--- src/rtl/mask_run_decode.sv ---
// mask_run_decode: splits each accepted byte-enable mask into maximal runs of
// contiguous set bits and emits one (strtbyte, endbyte) beat per run, lowest
// run first, over a valid/ready handshake.
//
// Optional feature macro: MASK_RUN_DECODE_ZERO_BEAT_EN
//   defined   : an all-zero mask produces one beat with run_zero=1, run_last=1.
//   undefined : an all-zero mask is accepted and silently dropped; run_zero=0.
module mask_run_decode #(
  parameter int unsigned MW = 8,
  parameter int unsigned BW = 3
) (
  input  logic          clk,
  input  logic          reset,
  input  logic [MW-1:0] mask,
  input  logic          mask_vld,
  output logic          mask_rdy,
  output logic [BW-1:0] strtbyte,
  output logic [BW-1:0] endbyte,
  output logic          run_last,
  output logic          run_zero,
  output logic          run_vld,
  input  logic          run_rdy
);

  localparam int unsigned MASK_W = MW;
  localparam int unsigned IDX_W  = BW;

  typedef enum logic [0:0] {
    IDLE = 1'b0,
    SCAN = 1'b1
  } state_e;

  state_e              state_q;
  state_e              state_d;
  logic [MASK_W-1:0]   residual_q;
  logic [MASK_W-1:0]   residual_d;
  logic                zero_q;
  logic                zero_d;

  // Run-finder results for the current residual
  logic [IDX_W-1:0]    run_strt_c;
  logic [IDX_W-1:0]    run_end_c;
  logic [MASK_W-1:0]   run_mask_c;
  logic                run_last_c;
  logic                scan_found;
  logic                scan_done;

  // Handshake helpers
  logic                accept_c;
  logic                load_ok_c;
  logic                run_take_c;

  // State and residual registers; async reset drops any partial mask
  always_ff @(posedge clk or posedge reset) begin
    if (reset) begin
      state_q    <= IDLE;
      residual_q <= '0;
      zero_q     <= 1'b0;
    end else begin
      state_q    <= state_d;
      residual_q <= residual_d;
      zero_q     <= zero_d;
    end
  end

  // Locate the lowest run: first set bit up to the bit before the next clear bit
  always_comb begin
    run_strt_c = '0;
    run_end_c  = '0;
    run_mask_c = '0;
    scan_found = 1'b0;
    scan_done  = 1'b0;
    for (int i = 0; i < int'(MASK_W); i++) begin
      if (!scan_done) begin
        if (residual_q[i]) begin
          if (!scan_found) begin
            run_strt_c = IDX_W'(i);
          end
          scan_found    = 1'b1;
          run_end_c     = IDX_W'(i);
          run_mask_c[i] = 1'b1;
        end else if (scan_found) begin
          scan_done = 1'b1;
        end
      end
    end
    run_last_c = ((residual_q & ~run_mask_c) == '0);
  end

  // Whether an accepted mask starts a scan or is dropped on the floor
  always_comb begin
`ifdef MASK_RUN_DECODE_ZERO_BEAT_EN
    load_ok_c = 1'b1;
`else
    load_ok_c = (mask != '0);
`endif
    accept_c   = mask_vld && mask_rdy;
    run_take_c = run_vld && run_rdy;
  end

  // Next-state and residual update
  always_comb begin
    state_d    = state_q;
    residual_d = residual_q;
    zero_d     = zero_q;
    unique case (state_q)
      IDLE: begin
        if (accept_c && load_ok_c) begin
          state_d    = SCAN;
          residual_d = mask;
          zero_d     = (mask == '0);
        end
      end
      SCAN: begin
        if (run_take_c) begin
          if (run_last_c) begin
            if (accept_c && load_ok_c) begin
              state_d    = SCAN;
              residual_d = mask;
              zero_d     = (mask == '0);
            end else begin
              state_d    = IDLE;
              residual_d = '0;
              zero_d     = 1'b0;
            end
          end else begin
            residual_d = residual_q & ~run_mask_c;
          end
        end
      end
      default: begin
        state_d    = IDLE;
        residual_d = '0;
        zero_d     = 1'b0;
      end
    endcase
  end

  // Outputs: run fields are zero whenever no run is presented
  always_comb begin
    run_vld  = 1'b0;
    strtbyte = '0;
    endbyte  = '0;
    run_last = 1'b0;
    run_zero = 1'b0;
    mask_rdy = 1'b0;
    unique case (state_q)
      IDLE: begin
        mask_rdy = 1'b1;
      end
      SCAN: begin
        run_vld  = 1'b1;
        strtbyte = run_strt_c;
        endbyte  = run_end_c;
        run_last = run_last_c;
`ifdef MASK_RUN_DECODE_ZERO_BEAT_EN
        run_zero = zero_q;
`else
        run_zero = 1'b0;
`endif
        mask_rdy = run_rdy && run_last_c;
      end
      default: begin
        mask_rdy = 1'b0;
      end
    endcase
  end

endmodule

--- config.mk ---
export PLATFORM = ihp-sg13g2
export DESIGN_NAME = mask_run_decode
export DESIGN_NICKNAME = d
export VERILOG_FILES = /design/src/rtl/mask_run_decode.sv
export SDC_FILE = /design/constraint.sdc
export NUM_CORES = 1
export LEC_CHECK = 0
export BUFFER_PORTS_ARGS = -buffer_cell sg13g2_buf_2
export CORE_AREA = 18 18 81 84
export DETAILED_ROUTE_END_ITERATION = 16
export DIE_AREA = 0 0 99 102
export GPL_TIMING_DRIVEN = 1
export PLACE_DENSITY = 0.6
export SYNTH_ARGS = -nofsm -noshare
export SYNTH_HDL_FRONTEND = slang
export SYNTH_SLANG_ARGS = --single-unit
--- constraint.sdc ---
create_clock -name clk -period 1.92 [get_ports clk]
set_input_delay 0.192 -clock clk [delete_from_list [all_inputs] [get_ports clk]]
set_output_delay 0.192 -clock clk [all_outputs]
set_load 0.02 [all_outputs]
## Word-level counts from Yosys, hierarchy flattened

Index checks and enable logic that the tools add are counted.

- Register bits: 9
- Latch bits: 0
- Memory bits (writable): 0
- Memory bits (read-only): 0
- Input bits: 12
- Output and inout bits: 10
- Word-level logic and storage cells: 103
- Memories kept: 0

- Add/subtract/negate cells: 0
- $mul: 0
- Div/mod/pow operators: 0
- $lt $le $gt $ge: 0
- Equality and inequality tests: 2
- Shifts and indexed selects: 0
- Mux-type cells: 89
- Bitwise logic cells: 3
- Reduce and logical (&&, ||, !) cells: 7

Operators with widths:

| operator | number |
|---|---|
| 3-bit 2-to-1 mux | 32 |
| 1-bit 2-to-1 mux | 50 |
| 8-bit 2-to-1 mux | 4 |
| 8-bit case mux with 2 select lines | 1 |
| 8-bit AND | 1 |
| 8-bit zero test | 1 |
| 8-bit inverter | 1 |
| 8-bit nonzero test | 1 |
| 1-bit logical AND | 4 |
| 1-bit case mux with 2 select lines | 2 |
| 2-bit by 1-bit != test with 1-bit output (second input constant) | 1 |
| 2-bit != test (second input constant) | 1 |
| 2-bit AND reduction | 1 |
| 1-bit inverter | 1 |

## Depth between registers and ports, before layout

Gate-level depths: netlist (run 1).

- Depth after elaboration: 25
- Depth in mapped cells: 6
- Mapped depth without buffers: 5

## Worst setup path after synthesis (run 1)

Ideal clock, no wire load.

- Path type: register to output
- Start: register residual_q[1]
- End: output port mask_rdy
- Arrival time: 1.031 ns
- Data required time: 1.728 ns
- Setup slack: 0.697 ns
- Stages on the path, launching flop included: 7
- Path buffers: 1
- Cells stage by stage: dfrbpq_1 > buf_8 > nor4_2 > o21ai_1 > nand3b_1 > nand2_2 > o21ai_1

- Cells in the longest elaborated chain, start to end: 18
- Elaborated cells between the ends (all ways): 37
- Classes of those cells: mux: 33; bitwise: 2; reduce/logical: 2

RTL lines:

| item | line | RTL |
|---|---|---|
| start: declaration | 35 | `logic [MASK_W-1:0] residual_q;` |
| start signal: assignment | 61 | `residual_q <= residual_d;` |
| 1-bit 2-to-1 mux | 75 | `if (residual_q[i]) begin` |
| 1-bit 2-to-1 mux (on tied branches) | 75, 82 |  |
| 1-bit 2-to-1 mux (on tied branches) | 74, 75 |  |
| 1-bit 2-to-1 mux (on tied branches) | 75, 74, 82 |  |
| 1-bit 2-to-1 mux (on tied branches) | 74, 75 |  |
| 1-bit 2-to-1 mux (on tied branches) | 75, 74, 82 |  |
| 1-bit 2-to-1 mux (on tied branches) | 74, 75 |  |
| 1-bit 2-to-1 mux (on tied branches) | 75, 74 |  |
| 1-bit 2-to-1 mux | 74 | `if (!scan_done) begin` |
| 1-bit 2-to-1 mux | 82 | `end else if (scan_found) begin` |
| 1-bit 2-to-1 mux | 75 |  |
| 1-bit 2-to-1 mux (2 in series) | 74 |  |
| 8-bit inverter | 87 | `run_last_c = ((residual_q & ~run_mask_c) == '0);` |
| 8-bit AND (*) | 87 |  |
| 8-bit zero test (*) | 87 |  |
| 1-bit logical AND (*) | 161 | `mask_rdy = run_rdy && run_last_c;` |
| 1-bit case mux with 2 select lines (*) | 147 | `unique case (state_q)` |
| end: declaration | 16 | `output logic mask_rdy,` |

Mark *: on every way between the ends. The rest lies on a longest branch, timed or not.

## Worst setup path in the final report (run 1)

Ends and elaborated chain as after synthesis.

==> results.tsv, run 1 <==
metric	value	unit
status	completed	
Post-CTS Setup Bufs	0	
GRT Total Usage	4.97	%
post-synthesis simple-gate area fraction	36.1	%
TritonCTS Buffers	3	
Die X	99	um
Die Ht	102	um
Final ANT Viol Nets	0	
final setup vio count	0	
wire per inst	23.2	um
Warnings, synthesis	1	
site row count	17	
vias in the first global route	982	
ratio of cells with drive above 1 in the final layout	18.2	%
Worst Hold Path Cells	3	
DIE AREA	10100	um2
1st-pass router iterations	4	
Worst setup EP type	output pin	
period utilization	85.2	%
max incr delay on CP	200	ps
register bit total from synthesis	9	
Sinks on Clock Net	9	
most frequent cells in the layout	buf_2, o21ai_1, a21oi_1	
Clock Skew	2.57	ps
Post-route DRC	0	
Synth top area share	29.7	%
cell accounting for the most synthesized area	dfrbpq_1	
Required @ worst endpoint	1730	ps
worst min-delay path category	primary input to register	
hold wc startpoint	mask[4]	
commonest non-fill, non-tap cell in the layout	buf_2	
Worst slew margin	88.7	%
first-pass GRT wire length	5.64	mm
CTS tree	built	
Final Routed Wirelength	3.44	mm
io pins	22	
RSZ-0062 raised after global routing	no	
Tightest Pin Transition	284	ps
Buffers on Ports	20	
Mapped Cells	123	
GPL Wtd Cong	0.499	
H-tree levels	1	
mux cell area share after synthesis	0	%
cell chain of the critical path	buf_1 -> nor4_2 -> buf_1 -> o21ai_1 -> nand3b_1 -> nand2_2 -> o21ai_1 -> buf_2	
Antenna diodes	0	
sequential element share of the synthesized area	29.7	%
Clock Path Buffers	2	
Distinct cells, synth	25	
CP max-delay cell	buf_1	
HPWL Detailed	2.78	mm
reg2reg start	residual_q[1]	
GRT overflow	0	
largest family of logic cells by synthesized area	simple AND/OR/NAND/NOR gates	
PD cells	786	nW/um2
TAP cells	0	
Detailed Route Iter0 Violations	75	
hold buffers post-CTS	0	
Worst Hold Path EP	residual_q[4]	
Clk Tree Root Cell	buf_2	
max cap viols	0	
post-layout power	1.33	mW
Tmin final	1640	ps
Leak Pwr	146	nW
Reg clk slew, reported paths	60	ps
r2r worst-path depth	7	
critical path startpoint category	register	
XOR/XNOR Fraction of Synth Area	0	%
post-DR vias/cell	6.51	
nets	161	
worst path arrival time	1440	ps
Layout Area Growth over Synthesis	13.8	%
Avg Inst Size Synth	12.1	um2
count of cells resized by post-cts repair	0	
largest cells by area after synthesis	dfrbpq_1, o21ai_1, a21oi_1	
Crit Path Category	register to output pin	
Core Box Area	4010	um2
largest net degree at the start of global routing	9	
syn nets	135	
Initial Util	37.1	%
CP Max Fanout	8	
Mapped Area	1490	um2
total negative slack	0	ps
Slew Limit Fails	0	
compound-cell area share of the yosys netlist	27.1	%
pins over their fanout limit	0	
initial antenna violation count	0	
via count	963	
Clock Latency Late Sink	160	ps
FF-to-FF setup slack	620	ps
Max Clk Rate	612	MHz
RR Endpoint	residual_q[5]	
Hold Violations, Final	0	
peak supply drop	4910	uV
metrics by stage:
step	cells	util [%]	hold WS [ps]	area [um2]	setup slack (ps)
after floorplan	123	-	300	1490	697
after global placement	144	41.4	321	1660	566
after detailed placement	144	41.4	316	1660	493
after CTS	148	42.2	220	1690	294
after global routing	148	42.2	216	1690	143
final	148	42.2	226	1690	285
layout make-up:
cell class | count | area, um2
flip-flops and latches | 9 | 441
multi-input cells | 99 | 940
repair buffers | 24 | 210
inverters | 11 | 59.9
clock buffers | 3 | 27.2
clock inverters | 1 | 5.44
fillers | 280 | 2320
tie cells | 1 | 7.26
cells in the mapped netlist:
master    number
o21ai_1       17
a21oi_1       14
inv_1         11
nor2_1        11
dfrbpq_1       9
nand3_1        9
and2_1         7
nand2_1        7
a22oi_1        6
nand2b_1       5
nand4_1        4
nor3_1         4
a221oi_1       3
and3_1         2
buf_1          2
nor2b_1        2
nor4_1         2
a21o_1         1
buf_8          1
nand2_2        1
nand2b_2       1
nand3b_1       1
nor2_2         1
nor4_2         1
tielo          1
worst max-delay path, delay by kind of cell, from the launching register on:
family          cells  cell delay (ps)
buf+inv             3              470
simple gates        3              420
flops               1              190
compound gates      2              210
kinds of logic (layout without fill, tap and decap cells):
| kind of cell | Yosys count | after routing |
|---|---|---|
| and+or+nand+nor | 58 | 58 |
| AOI/OAI and AO/OA | 41 | 41 |
| buffers and inverters | 14 | 39 |
| DFF | 9 | 9 |
| other | 1 | 1 |
power by group:
group          switching (mW)  internal, mW
clock                  0.0416        0.0326
combinational           0.504         0.318
sequential             0.0681         0.364
per-layer routing:
layer   up-vias  share of wire, %  GRT usage (%)  wire [um]
Metal4        0               4.0          0.188        136
Metal3       20                45           7.54       1560
Metal2      445                51           12.7       1740
Metal1      498                 -              -          -
Metal5        -                 0              0          0
sequential cells by signal, summed over array words and instances, names as in the netlist:
name	cells
state_q	1
residual_q	8
how the worst max path moves through the flow:
stage / from / end / slack, ps / cells past startpoint
after global placement: residual_q[1] / mask_rdy / 570 / 8
final: residual_q[1] / mask_rdy / 280 / 8
after global routing: residual_q[1] / mask_rdy / 140 / 8
after floorplan: residual_q[1] / mask_rdy / 700 / 6
after detailed placement: residual_q[1] / mask_rdy / 490 / 8
after CTS: residual_q[1] / mask_rdy / 290 / 8
Note: power is estimated with default switching activity, not from simulation.
==> inputs of run 2 (changes only) <==
--- a/config.mk
+++ b/config.mk
@@ -7,10 +7,12 @@
 export LEC_CHECK = 0
 export BUFFER_PORTS_ARGS = -buffer_cell sg13g2_buf_2
 export CORE_AREA = 18 18 81 84
+export CTS_CLUSTER_SIZE = 8
 export DETAILED_ROUTE_END_ITERATION = 16
 export DIE_AREA = 0 0 99 102
 export GPL_TIMING_DRIVEN = 1
 export PLACE_DENSITY = 0.6
+export RECOVER_POWER = 50
 export SYNTH_ARGS = -nofsm -noshare
 export SYNTH_HDL_FRONTEND = slang
 export SYNTH_SLANG_ARGS = --single-unit
==> results.tsv, run 2 (same netlist as run 1, synthesis figures left out) <==
metric	value	unit	change
RR Endpoint	residual_q[5]		
ratio of cells with drive above 1 in the final layout	16.2	%	-2.0 points
Crit Path Category	register to output pin		
Final Cell Area	1680	um2	-0.86%
Clk Tree Root Cell	buf_2		
Post-route DRC	0		unchanged
cell-internal power	706	uW	-1.3%
Post-CTS Setup Bufs	0		unchanged
max cap viols	0		unchanged
Tmin final	1670	ps	+39.3 ps
GPL Wtd Cong	0.499		unchanged
end of the critical path	mask_rdy		
pins over their fanout limit	0		unchanged
Metal3 Wirelength	1.58	mm	+0.90%
Final ANT Viol Nets	0		unchanged
period utilization	87.2	%	+2.0 points
Hold Violations, Final	0		unchanged
Core Box Area	4010	um2	unchanged
Required @ worst endpoint	1730	ps	about the same
wire per inst	23.3	um	+0.26%
Clock Skew	2.53	ps	-0.0463 ps
Die Ht	102	um	unchanged
status	completed		
Sinks on Clock Net	9		unchanged
CTS tree	built		
GRT Total Usage	4.97	%	unchanged
Slew Limit Fails	0		unchanged
Layout Area Growth over Synthesis	12.8	%	
first-pass GRT wire length	5.64	mm	unchanged
total negative slack	0	ps	unchanged
Gate power share	61.6	%	-0.3 points
Detailed Route Iter0 Violations	64		-15%
FF-to-FF setup slack	580	ps	-40 ps
peak supply drop	4910	uV	about the same
DIE AREA	10100	um2	unchanged
r2r worst-path depth	7		unchanged
Worst setup EP type	output pin		
Max Clk Rate	597	MHz	-2.3%
Tightest Pin Transition	287	ps	+3.10 ps
TAP cells	0		unchanged
largest net degree at the start of global routing	9		unchanged
most frequent cells in the layout	buf_2, o21ai_1, a21oi_1		
Hold Slack	226	ps	+0.297 ps
Post-Place Worst Slack	493	ps	unchanged
total net switching power	609	uW	-0.76%
final setup vio count	0		unchanged
Clock Path Buffers	2		unchanged
CP Max Fanout	8		unchanged
Clock power frac	5.6	%	about the same
post-DR vias/cell	6.57		+1.0%
Reg clk slew, reported paths	60	ps	about the same
io pins	22		unchanged
Metal2 WL	1.75	mm	+0.40%
initial antenna violation count	0		unchanged
launch point of the critical path	residual_q[1]		
HPWL Detailed	2.78	mm	unchanged
Regs by FF count	residual_q x8, state_q x1		
Final Routed Wirelength	3.45	mm	+0.26%
worst path arrival time	1480	ps	+40 ps
Die X	99	um	unchanged
hold buffers post-CTS	0		unchanged
dpl cell area	1660	um2	unchanged
commonest non-fill, non-tap cell in the layout	buf_2		
Metal4 routed WL	125	um	-8.1%
fin util	41.8	%	-0.36 points
max FFs per register	8		unchanged
TritonCTS Buffers	3		unchanged
nets	161		unchanged
Buffers on Ports	20		unchanged
reg2reg start	residual_q[1]		
H-tree levels	1		unchanged
Leak Pwr	147	nW	+0.64%
Antenna diodes	0		unchanged
count of cells resized by post-cts repair	0		unchanged
Worst slew margin	88.6	%	-0.12 points
via count	973		+1.0%
Initial Util	37.1	%	unchanged
PD cells	784	nW/um2	-0.19%
Clock Latency Late Sink	160	ps	about the same
1st-pass router iterations	4		unchanged
site row count	17		unchanged
critical path startpoint category	register		
vias in the first global route	982		unchanged
GRT overflow	0		unchanged
Sw Ratio	46.3	%	+0.13 points
final worst slack	246	ps	-39.3 ps
worst min-delay path category	primary input to register		
Largest Register	residual_q		
RSZ-0062 raised after global routing	no		
Sequential Power Share	32.7	%	about the same
## run 2: worst min-delay path by stage
| stage | start | end | slack [ps] | depth (start not counted) |
|---|---|---|---|---|
| after floorplan | run_rdy | residual_q[0] | 300 | 2 |
| after global placement | residual_q[1] | residual_q[1] | 320 | 2 |
| after detailed placement | residual_q[1] | residual_q[1] | 320 | 2 |
| after CTS | mask[4] | residual_q[4] | 220 | 3 |
| after global routing | mask[4] | residual_q[4] | 220 | 3 |
| final | mask[4] | residual_q[4] | 230 | 3 |
## run 2: worst max-delay path: stages, from the launching register on
cell and delay, ps:
dfrbpq_1 190, buf_1 130, nor4_1 190, buf_1 210
o21ai_1 80, nand3b_1 110, nand2_2 150, o21ai_1 130
buf_2 130
## run 2: stage by stage
stage / instances / power [mW]
after floorplan: 123 / 0.995
after global placement: 144 / 1.26
after detailed placement: 144 / 1.26
after CTS: 148 / 1.34
after global routing: 148 / 1.43
final: 148 / 1.31
## run 2: cell type report
cell class                 count  area (um2)
clock inverter                 1        5.44
timing repair buffer          24         207
multi-input combinational     99         929
clock buffer                   3        27.2
fill                         280        2330
inverter                      11        59.9
sequential                     9         441
tie                            1        7.26
## run 2: metal layers
layer   vias to the layer above  share of wire [%]  track usage (%)
Metal1                      497                  -                -
Metal2                      456                 51             12.7
Metal3                       20                 46             7.54
Metal4                        0                3.6            0.188
Metal5                        -                  0                0
## run 2: power by group through the flow
stage | Combinational, mW | Sequential [mW] | Clock (mW)
after floorplan | 0.573 | 0.422 | 0
after global placement | 0.823 | 0.436 | 0
after detailed placement | 0.822 | 0.435 | 0
after CTS | 0.828 | 0.432 | 0.0757
after global routing | 0.912 | 0.438 | 0.0826
final | 0.810 | 0.430 | 0.0743
==> inputs of run 3 (changes only) <==
--- a/config.mk
+++ b/config.mk
@@ -5,13 +5,14 @@
 export SDC_FILE = /design/constraint.sdc
 export NUM_CORES = 1
 export LEC_CHECK = 0
+export ABC_AREA = 1
 export BUFFER_PORTS_ARGS = -buffer_cell sg13g2_buf_2
 export CORE_AREA = 18 18 81 84
 export CTS_CLUSTER_SIZE = 8
 export DETAILED_ROUTE_END_ITERATION = 16
 export DIE_AREA = 0 0 99 102
 export GPL_TIMING_DRIVEN = 1
-export PLACE_DENSITY = 0.6
+export PLACE_DENSITY = 0.56
 export RECOVER_POWER = 50
 export SYNTH_ARGS = -nofsm -noshare
 export SYNTH_HDL_FRONTEND = slang
==> results.tsv, run 3 <==
metric	value	unit	change
Metal3 Wirelength	1.37	mm	-13%
Crit Path Category	register to output pin		
Largest Register	residual_q		
cell accounting for the most synthesized area	dfrbpq_1		
Final ANT Viol Nets	0		unchanged
Worst slew margin	93.5	%	+5.0 points
ys flop type	dfrbpq_1		
Top delay family on crit path	simple AND/OR/NAND/NOR gates		
via count	803		-17%
Core Box Area	4010	um2	unchanged
Buffers on Ports	20		unchanged
GRT overflow	0		unchanged
largest cells by area after synthesis	dfrbpq_1, nor2_1, a21oi_1		
Die X	99	um	unchanged
Hold Slack	218	ps	-8.48 ps
CP Buf/Inv Count	2		-1
Final Routed Wirelength	2.95	mm	-14%
Mapped Cells	112		-8.9%
cell chain of the critical path	inv_4 -> nand2_2 -> nand2_2 -> nor2_2 -> nand2_1 -> a22oi_1 -> nand3_1 -> nand2_2 -> buf_2		
CTS tree	built		
Regs by FF count	residual_q x8, state_q x1		
Post-route DRC	0		unchanged
Clock Latency Late Sink	160	ps	about the same
CP max-delay cell	dfrbpq_1		
period utilization	78.1	%	-9.1 points
Max Clk Rate	667	MHz	+12%
count leader, synth	nor2_1		
Warnings, synthesis	1		unchanged
Initial Util	33.1	%	-4.0 points
post-placement cell count	134		-6.9%
final setup vio count	0		unchanged
Clock Skew	5.37	ps	+2.84 ps
crit-path most repeated cell	nand2_2		
sequential element share of the synthesized area	33.2	%	+3.6 points
total negative slack	0	ps	unchanged
register bit total from synthesis	9		unchanged
pins over their fanout limit	0		unchanged
syn nets	124		-8.1%
post-DR vias/cell	5.82		-11%
max incr delay on CP	280	ps	+70 ps
commonest cells in the netlist	nor2_1, inv_1, a21oi_1, nand2_1, nand3_1		
Detailed Route Iter0 Violations	59		-7.8%
ratio of cells with drive above 1 in the final layout	24.6	%	+8.4 points
post-route non-filler standard cell count	138		-6.8%
first-pass GRT wire length	4.76	mm	-16%
Layout Area Growth over Synthesis	16.0	%	
Hold Violations, Final	0		unchanged
worst path arrival time	1310	ps	-170 ps
Avg Inst Size Synth	11.8	um2	-2.0%
Worst setup EP type	output pin		
Clock Path Buffers	2		unchanged
Sinks on Clock Net	9		unchanged
Post-CTS Setup Bufs	0		unchanged
FF-to-FF setup slack	590	ps	about the same
critical path startpoint category	register		
RSZ-0062 raised after global routing	no		
status	completed		
largest net degree at the start of global routing	9		unchanged
most frequent cells in the layout	buf_2, nor2_1, inv_1		
Mapped Area	1330	um2	-11%
Tmin final	1500	ps	-175 ps
end of the critical path	mask_rdy		
Die Ht	102	um	unchanged
multi-input logic area	751	um2	-19%
fin util	38.4	%	-3.4 points
vias in the first global route	813		-17%
filler cell count	291		+3.9%
wire per inst	21.4	um	-8.3%
io pins	22		unchanged
site row count	17		unchanged
commonest non-fill, non-tap cell in the layout	buf_2		
H-tree levels	1		unchanged
hold buffers post-CTS	0		unchanged
RR Endpoint	residual_q[4]		
Reg clk slew, reported paths	60	ps	about the same
nets	151		-6.2%
DIE AREA	10100	um2	unchanged
Antenna diodes	0		unchanged
CP Depth	9		+1
launch point of the critical path	residual_q[1]		
Synth top area share	33.2	%	+3.6 points
Metal4 routed WL	48	um	-62%
flip-flop and latch area	441	um2	unchanged
max FFs per register	8		unchanged
HPWL Detailed	2.52	mm	-9.2%
1st-pass router iterations	4		unchanged
r2r worst-path depth	10		+3
reg2reg start	residual_q[1]		
Distinct cells, synth	23		-8.0%
Required @ worst endpoint	1730	ps	about the same
Clk Tree Root Cell	buf_2		
CP Max Fanout	8		unchanged
GRT Total Usage	4.27	%	-0.71 points
Slew Limit Fails	0		unchanged
initial antenna violation count	0		unchanged
Tightest Pin Transition	162	ps	-125 ps
worst min-delay path category	primary input to register		
TritonCTS Buffers	3		unchanged
count of cells resized by post-cts repair	0		unchanged
max cap viols	0		unchanged
GPL Wtd Cong	0.509		+2.0%
TAP cells	0		unchanged
Metal2 WL	1.53	mm	-12%
run 3: cell count changes in the layout (fill, tap and decap cells not counted), moves of 3 or more:
cell	before	now
a21oi_1	14	11
a22oi_1	6	1
and2_1	7	0
inv_1	12	15
nand2_1	7	11
nand2_2	1	7
nand2b_1	5	0
nand4_1	4	1
nor2_1	11	17
nor3_1	4	7
o21ai_1	17	7
run 3: per-stage QoR:
step | instance area (um2) | setup slack, ps
CTS | 1550 | 412
global route | 1540 | 288
detailed placement | 1520 | 600
floorplan | 1330 | 786
finish | 1540 | 421
global placement | 1520 | 661
run 3: cell type report:
cell class | instances | area share [%]
multi-input combinational | 83 | 48.8
timing repair buffer | 24 | 13.3
sequential | 9 | 28.7
clock buffer | 3 | 1.77
inverter | 17 | 6.60
clock inverter | 1 | 0.354
tie | 1 | 0.472
run 3: cell families (layout without fill, tap and decap cells):
kind of cell	Yosys count	in the layout	share of synthesized area, %
other cells	1	1	0.547
compound gates	22	22	16.3
buf+inv	19	45	9.30
flops	9	9	33.2
simple gates	61	61	40.6
run 3: worst min path at each step:
stage	start	endpoint	slack, ps	cells after the start
after floorplan	residual_q[7]	residual_q[7]	300	2
after global placement	residual_q[5]	residual_q[5]	340	2
after detailed placement	residual_q[5]	residual_q[5]	340	2
after CTS	mask[0]	residual_q[0]	220	3
after global routing	mask[0]	residual_q[0]	210	3
final	mask[0]	residual_q[0]	220	3
run 3: worst register-to-register path: stages (launching register included):
cell	delay [ps]
dfrbpq_1	280
inv_4	50
nand2_2	50
nand2_2	90
nor2_2	90
nand2_1	110
a22oi_1	130
nand3_1	130
nand2_2	100
nand3_1	90
a21oi_1	90
run 3: per-layer routing:
metal / vias up / part of all wire (%) / GRT usage [%]
Metal1: 428 / - / -
Metal2: 364 / 52 / 10.5
Metal3: 11 / 46 / 6.91
Metal4: 0 / 1.6 / 0
Metal5: - / 0 / 0
Power of run 3 is left out: the tool's default activity adds up to more than one toggle a clock period on the data nets, which glitch-free logic cannot reach.
